`src/rtl/alu_pkg.sv`:
```
// Shared types and sizing for the nibble-serial ALU responder.
// Slices are processed LSB first, so operation codes and sequencer states live here.
package alu_pkg;

  localparam int NIBBLE_W = 4;
  localparam int NIBBLES  = 8;

  typedef enum logic [2:0] {
    ADD,
    SUB,
    AND,
    OR,
    XOR,
    SLTU
  } AluCtrl;

  typedef enum logic [1:0] {
    IDLE,
    COUNT,
    DONE
  } AluSeqState;

endpackage

```
`src/rtl/nibble_alu.sv`:
```
// Combinational single-slice ALU: one NIBBLE_W-bit step of a wider operation.
module nibble_alu
  import alu_pkg::*;
#(
  parameter int W = NIBBLE_W
) (
  input  AluCtrl       op,
  input  logic [W-1:0] a,
  input  logic [W-1:0] b,
  input  logic         carry_in,
  output logic [W-1:0] y,
  output logic         carry_out
);

  logic [W-1:0] b_eff;
  logic [W:0]   sum;

  // Subtraction and unsigned compare share the inverted-operand adder chain.
  always_comb begin
    b_eff     = ((op == SUB) || (op == SLTU)) ? ~b : b;
    sum       = {1'b0, a} + {1'b0, b_eff} + {{W{1'b0}}, carry_in};
    y         = sum[W-1:0];
    carry_out = 1'b0;
    case (op)
      ADD, SUB, SLTU: begin
        y         = sum[W-1:0];
        carry_out = sum[W];
      end
      AND:     y = a & b;
      OR:      y = a | b;
      XOR:     y = a ^ b;
      default: y = sum[W-1:0];
    endcase
  end

endmodule

```
`src/rtl/nibble_serial_alu.sv`:
```
// Nibble-serial ALU responder: accepts a request, computes one slice per clock,
// then holds the result until the initiator drops its request.
module nibble_serial_alu
  import alu_pkg::*;
#(
  parameter int WIDTH    = 32,
  parameter int NIBBLE_W = alu_pkg::NIBBLE_W
) (
  input  logic             clk,
  input  logic             rst_n,
  input  AluCtrl           ctrl,
  input  logic [WIDTH-1:0] word1,
  input  logic [WIDTH-1:0] word2,
  input  logic             perm_to_count,
  output logic             busy,
  output logic [2:0]       curr_nibble_idx,
  output logic [WIDTH-1:0] result
);

  localparam int SLICES = WIDTH / NIBBLE_W;

  AluSeqState          state;
  AluCtrl              ctrl_q;
  logic [WIDTH-1:0]    w1_q;
  logic [WIDTH-1:0]    w2_q;
  logic                carry_q;
  logic [2:0]          idx;
  logic [NIBBLE_W-1:0] a_s;
  logic [NIBBLE_W-1:0] b_s;
  logic [NIBBLE_W-1:0] y_s;
  logic                c_out;

  assign a_s = w1_q[idx*NIBBLE_W +: NIBBLE_W];
  assign b_s = w2_q[idx*NIBBLE_W +: NIBBLE_W];

  nibble_alu #(.W(NIBBLE_W)) u_slice (
    .op        (ctrl_q),
    .a         (a_s),
    .b         (b_s),
    .carry_in  (carry_q),
    .y         (y_s),
    .carry_out (c_out)
  );

  assign busy            = (state == COUNT);
  assign curr_nibble_idx = idx;

  // SLTU slices are only needed for their carry, so result is left untouched
  // until the final borrow is known.
  always_ff @(posedge clk) begin
    if (!rst_n) begin
      state   <= IDLE;
      ctrl_q  <= ADD;
      w1_q    <= '0;
      w2_q    <= '0;
      carry_q <= 1'b0;
      idx     <= 3'd0;
      result  <= '0;
    end else begin
      case (state)
        IDLE: begin
          if (perm_to_count) begin
            ctrl_q  <= ctrl;
            w1_q    <= word1;
            w2_q    <= word2;
            idx     <= 3'd0;
            carry_q <= (ctrl == SUB) || (ctrl == SLTU);
            state   <= COUNT;
          end
        end
        COUNT: begin
          carry_q <= c_out;
          if (ctrl_q != SLTU) begin
            result[idx*NIBBLE_W +: NIBBLE_W] <= y_s;
          end
          if (idx == 3'(SLICES - 1)) begin
            if (ctrl_q == SLTU) begin
              result <= {{(WIDTH-1){1'b0}}, ~c_out};
            end
            idx   <= 3'd0;
            state <= DONE;
          end else begin
            idx <= idx + 3'd1;
          end
        end
        DONE: begin
          if (!perm_to_count) begin
            state <= IDLE;
          end
        end
        default: state <= IDLE;
      endcase
    end
  end

endmodule

```
`config.mk`:
```
export PLATFORM = asap7
export DESIGN_NAME = nibble_serial_alu
export DESIGN_NICKNAME = d
export VERILOG_FILES = /design/src/rtl/alu_pkg.sv /design/src/rtl/nibble_alu.sv /design/src/rtl/nibble_serial_alu.sv
export SDC_FILE = /design/constraint.sdc
export NUM_CORES = 1
export LEC_CHECK = 0
export ABC_AREA = 1
export BUFFER_PORTS_ARGS = -buffer_cell BUFx2_ASAP7_75t_R
export CAP_MARGIN = 20
export CORE_MARGIN = 1.5
export CORE_UTILIZATION = 55
export CORNER = TC
export CTS_BUF_LIST = BUFx2_ASAP7_75t_R
export DETAILED_ROUTE_END_ITERATION = 8
export PLACE_DENSITY = 0.75
export SETUP_SLACK_MARGIN = 10.0
export SLEW_MARGIN = 20
export SYNTH_ARGS = -nofsm -noshare
export SYNTH_HDL_FRONTEND = slang
export SYNTH_SLANG_ARGS = --single-unit
export TNS_END_PERCENT = 50
```
`constraint.sdc`:
```
# times in ps, capacitances in fF
create_clock -name clk -period 1150 [get_ports clk]
set_input_delay 0 -clock clk [delete_from_list [all_inputs] [get_ports clk]]
set_output_delay 0 -clock clk [all_outputs]
set_load 2 [all_outputs]
```
==> results.sh <==
export IMPL_io_pins=106
export IMPL_io_buffers=105
export IMPL_synth_warnings=1
export IMPL_max_slew_margin_rel_pct=26.9
export IMPL_worst_hold_startpoint="word1[2]"
export IMPL_critPathLaunchType="flip-flop"
export IMPL_yosysSeqAreaShare_pct=35.6
export IMPL_cts_num_sinks=105
export IMPL_min_period_over_period_pct=56.5
export IMPL_final_setup_tns_ps=0
export IMPL_track_usage_pct=10.0
export IMPL_placed_area_um2=92.9
export IMPL_ir_worst_vdd_mv=0.777
export IMPL_switchingPower_w=0.0000840
export IMPL_drv_slew=0
export IMPL_worstReg2RegStart="curr_nibble_idx[0]"
export IMPL_die_w_um=15.5
export IMPL_clock_skew_ps=8.38
export IMPL_clock_latency_ps=74
export IMPL_syn_inst=710
export IMPL_grt_overflow=0
export IMPL_seq_power_share_pct=47.9
export IMPL_post_cts_setup_buffer_count=0
export IMPL_synth_seq_cells=105
export IMPL_syn_nets=782
export IMPL_path_class="reg2reg"
export IMPL_drtIter0Drc=168
export IMPL_use_m4_pct=2.33
export IMPL_p_int_w=0.000168
export IMPL_period_needed_ps=650
export IMPL_setup_ws_ps=500
export IMPL_synth_area_um2=86.0
export IMPL_tightest_slew_ps=234
export IMPL_cp_end_kind="flip-flop"
export IMPL_layout_area_seq_um2=30.6
export IMPL_grt_pass1_wl_um=3240
export IMPL_n_fill_cell=729
export IMPL_crit_path_start="curr_nibble_idx[0]"
export IMPL_clockRootBuffer="BUFx2"
export IMPL_fin_area_um2=114
export IMPL_n_antenna_cell=0
export IMPL_combPwrFrac_pct=33.3
export IMPL_clkTransAtPathRegs_ps=52
export IMPL_wl_um=2180
export IMPL_power_leakage_nw=103
export IMPL_maxCapViolations=0
export IMPL_core_rowCount=45
export IMPL_wl_per_cell_um=1.90
export IMPL_viasPerCell=6.67
export IMPL_p_per_area_nw_per_um2=2210
export IMPL_setup_viol=0
export IMPL_cts_buffers=9
export IMPL_synthDistinctLibCells=30
export IMPL_status="finished clean"
export IMPL_multiInputGateArea_um2=46.5
export IMPL_nets=1129
export IMPL_p_sw_share_pct=33.4
export IMPL_hpwl_um=1300
export IMPL_dieHeight_um=15.5
export IMPL_gp_congestion=0.579
export IMPL_cp_required_ps=1206
export IMPL_grt_pass1_vias=6894
export IMPL_synth_avg_cell_area_um2=0.121
export IMPL_max_clock_path_buffers=2
export IMPL_grt_max_degree=74
export IMPL_place_worst_setup_slack_ps=507
export IMPL_dieArea_um2=240
export IMPL_core_um2=152
export IMPL_area_growth_pct=32.3
export IMPL_power_share_clock_pct=18.8
export IMPL_grt_setup_unrepaired="false"
export IMPL_firstDrtPassIters=4
export IMPL_ff2ff_setup_slack_ps=500
export IMPL_drc=0
export IMPL_fmax_ghz=1.54
export IMPL_initial_core_util_pct=56.7
export IMPL_cp_max_fo=22
export IMPL_grt_util_m2_pct=21.7
export IMPL_arrival_ps=705
export IMPL_globalRoute_busiestLayer="M2"
export IMPL_finalHoldViolCount=0
export IMPL_drive_gt1_share_pct=53.1
export IMPL_ant_nets=0
export IMPL_gr_usage_m3_pct=21.1
export IMPL_min_path_type="in2reg"
export IMPL_cts_tree="built"
export IMPL_ctsHtreeMaxLevel=3
export IMPL_num_vias=7685
[what timing repair did]
action	in CTS	in global routing
hold endpoints to repair	72	72
endpoints found under the setup margin	0	0
hold buffers	177	94
gates resized for setup	0	0
[state kept, by name (all words and copies together), names as in the netlist]
register,flops
ctrl_q,3
state,2
curr_nibble_idx,3
w2_q,32
carry_q,1
result,32
w1_q,32
[worst paths after layout]
path	end	cells past startpoint
worst max-delay path	result[3]	15
worst min-delay path	w1_q[2]	6
worst max register to register	result[3]	15
worst min register to register	result[3]	2
[area by class of cell]
cell class | count | share of cell area, %
Multi-Input combinational cell | 445 | 40.9
Sequential cell | 105 | 26.9
Timing Repair Buffer | 379 | 24.3
Inverter | 117 | 4.59
Tap cell | 90 | 2.31
Clock buffer | 12 | 0.769
Clock inverter | 4 | 0.218
[routing by layer]
metal  wire (µm)  vias up
M1             -     3041
M2           765     4111
M3          1160      458
M4           173       75
M5            88        0
M6             0        0
M7             0        -
[cell families after synthesis]
family          count (synthesis)  share of synthesized area, %
flops                         105                          35.6
simple gates                  129                          13.9
fa+ha+maj                       2                         0.475
xor+xnor                        2                         0.373
compound gates                312                          39.3
buf+inv                       160                          10.3
[power by group through the flow]
| stage | Combinational, W | Clock, W | Sequential (W) |
|---|---|---|---|
| 2_1_floorplan | 0.0000566 | 0 | 0.000124 |
| 3_3_place_gp | 0.0000637 | 0 | 0.000125 |
| 3_5_place_dp | 0.0000647 | 0 | 0.000125 |
| 4_1_cts | 0.0000765 | 0.0000465 | 0.000120 |
| 5_1_grt | 0.0000874 | 0.0000497 | 0.000121 |
| 6_report | 0.0000838 | 0.0000474 | 0.000121 |
[cells in the mapped netlist]
cell type,count,share of area (%)
NOR2x2,4,0.68
AND4x1,1,0.12
AND3x1,13,1.3
BUFx6f,4,0.68
OA211x2,19,2.6
OR2x2,1,0.10
NOR3x1,2,0.37
INVx2,3,0.20
AO21x1,41,4.2
AOI21x1,44,6.0
NAND2x1,48,4.9
BUFx12f,1,0.31
INVx1,113,5.7
NOR2x1,44,4.5
OA21x2,126,15
OAI21x1,58,7.9
XOR2x2,2,0.37
NAND3x1,2,0.37
AO22x1,14,2.1
BUFx4f,1,0.14
INVx3,1,0.085
AND2x2,9,0.92
AO32x1,1,0.14
AOI22x1,9,1.5
OR3x1,3,0.31
NAND2x2,2,0.34
BUFx3,2,0.20
FAx1,2,0.47
DFFHQNx1,105,36
BUFx2,35,3.0
[per-stage QoR]
| stage | util [%] | instances | hold slack [ps] | total power (W) |
|---|---|---|---|---|
| floorplan | - | 710 | 10.8 | 0.000181 |
| global placement | 61.3 | 865 | 27.3 | 0.000189 |
| detailed placement | 61.3 | 865 | 27.5 | 0.000190 |
| CTS | 70.5 | 1058 | -50.4 | 0.000243 |
| global route | 75.1 | 1152 | 2.67 | 0.000258 |
| finish | 75.1 | 1152 | 7.31 | 0.000252 |
[cell usage in the layout (no fill, tap or decap)]
| master | Yosys | layout |
|---|---|---|
| DFFHQNx1 | 105 | 105 |
| NAND2x2 | 2 | 2 |
| INVx1 | 113 | 111 |
| OR2x2 | 1 | 1 |
| NOR2x1 | 44 | 44 |
| BUFx3 | 2 | 3 |
| FAx1 | 2 | 2 |
| AND2x2 | 9 | 9 |
| OA21x2 | 126 | 126 |
| INVx2 | 3 | 8 |
| OAI21x1 | 58 | 58 |
| NOR2x2 | 4 | 4 |
| OR3x1 | 3 | 3 |
| AND3x1 | 13 | 13 |
| NOR3x1 | 2 | 2 |
| XOR2x2 | 2 | 2 |
| AO21x1 | 41 | 41 |
| OA211x2 | 19 | 19 |
| AO32x1 | 1 | 1 |
| AO22x1 | 14 | 14 |
| BUFx2 | 35 | 388 |
| AOI21x1 | 44 | 44 |
| AOI22x1 | 9 | 9 |
| NAND3x1 | 2 | 2 |
| INVx3 | 1 | 2 |
| NAND2x1 | 48 | 48 |
| AND4x1 | 1 | 1 |
[worst max-delay path, stage by stage, from the launching register on]
cell	delay, ps
DFFHQNx1	146
INVx3	79
NOR2x2	48
AO22x1	43
OA21x2	25
NOR2x1	23
INVx1	20
FAx1	42
INVx1	25
OR3x1	35
NAND2x1	15
OAI21x1	13
AND2x2	24
OAI21x1	49
OAI21x1	21
AOI21x1	14
(Power assumes the default switching activity.)
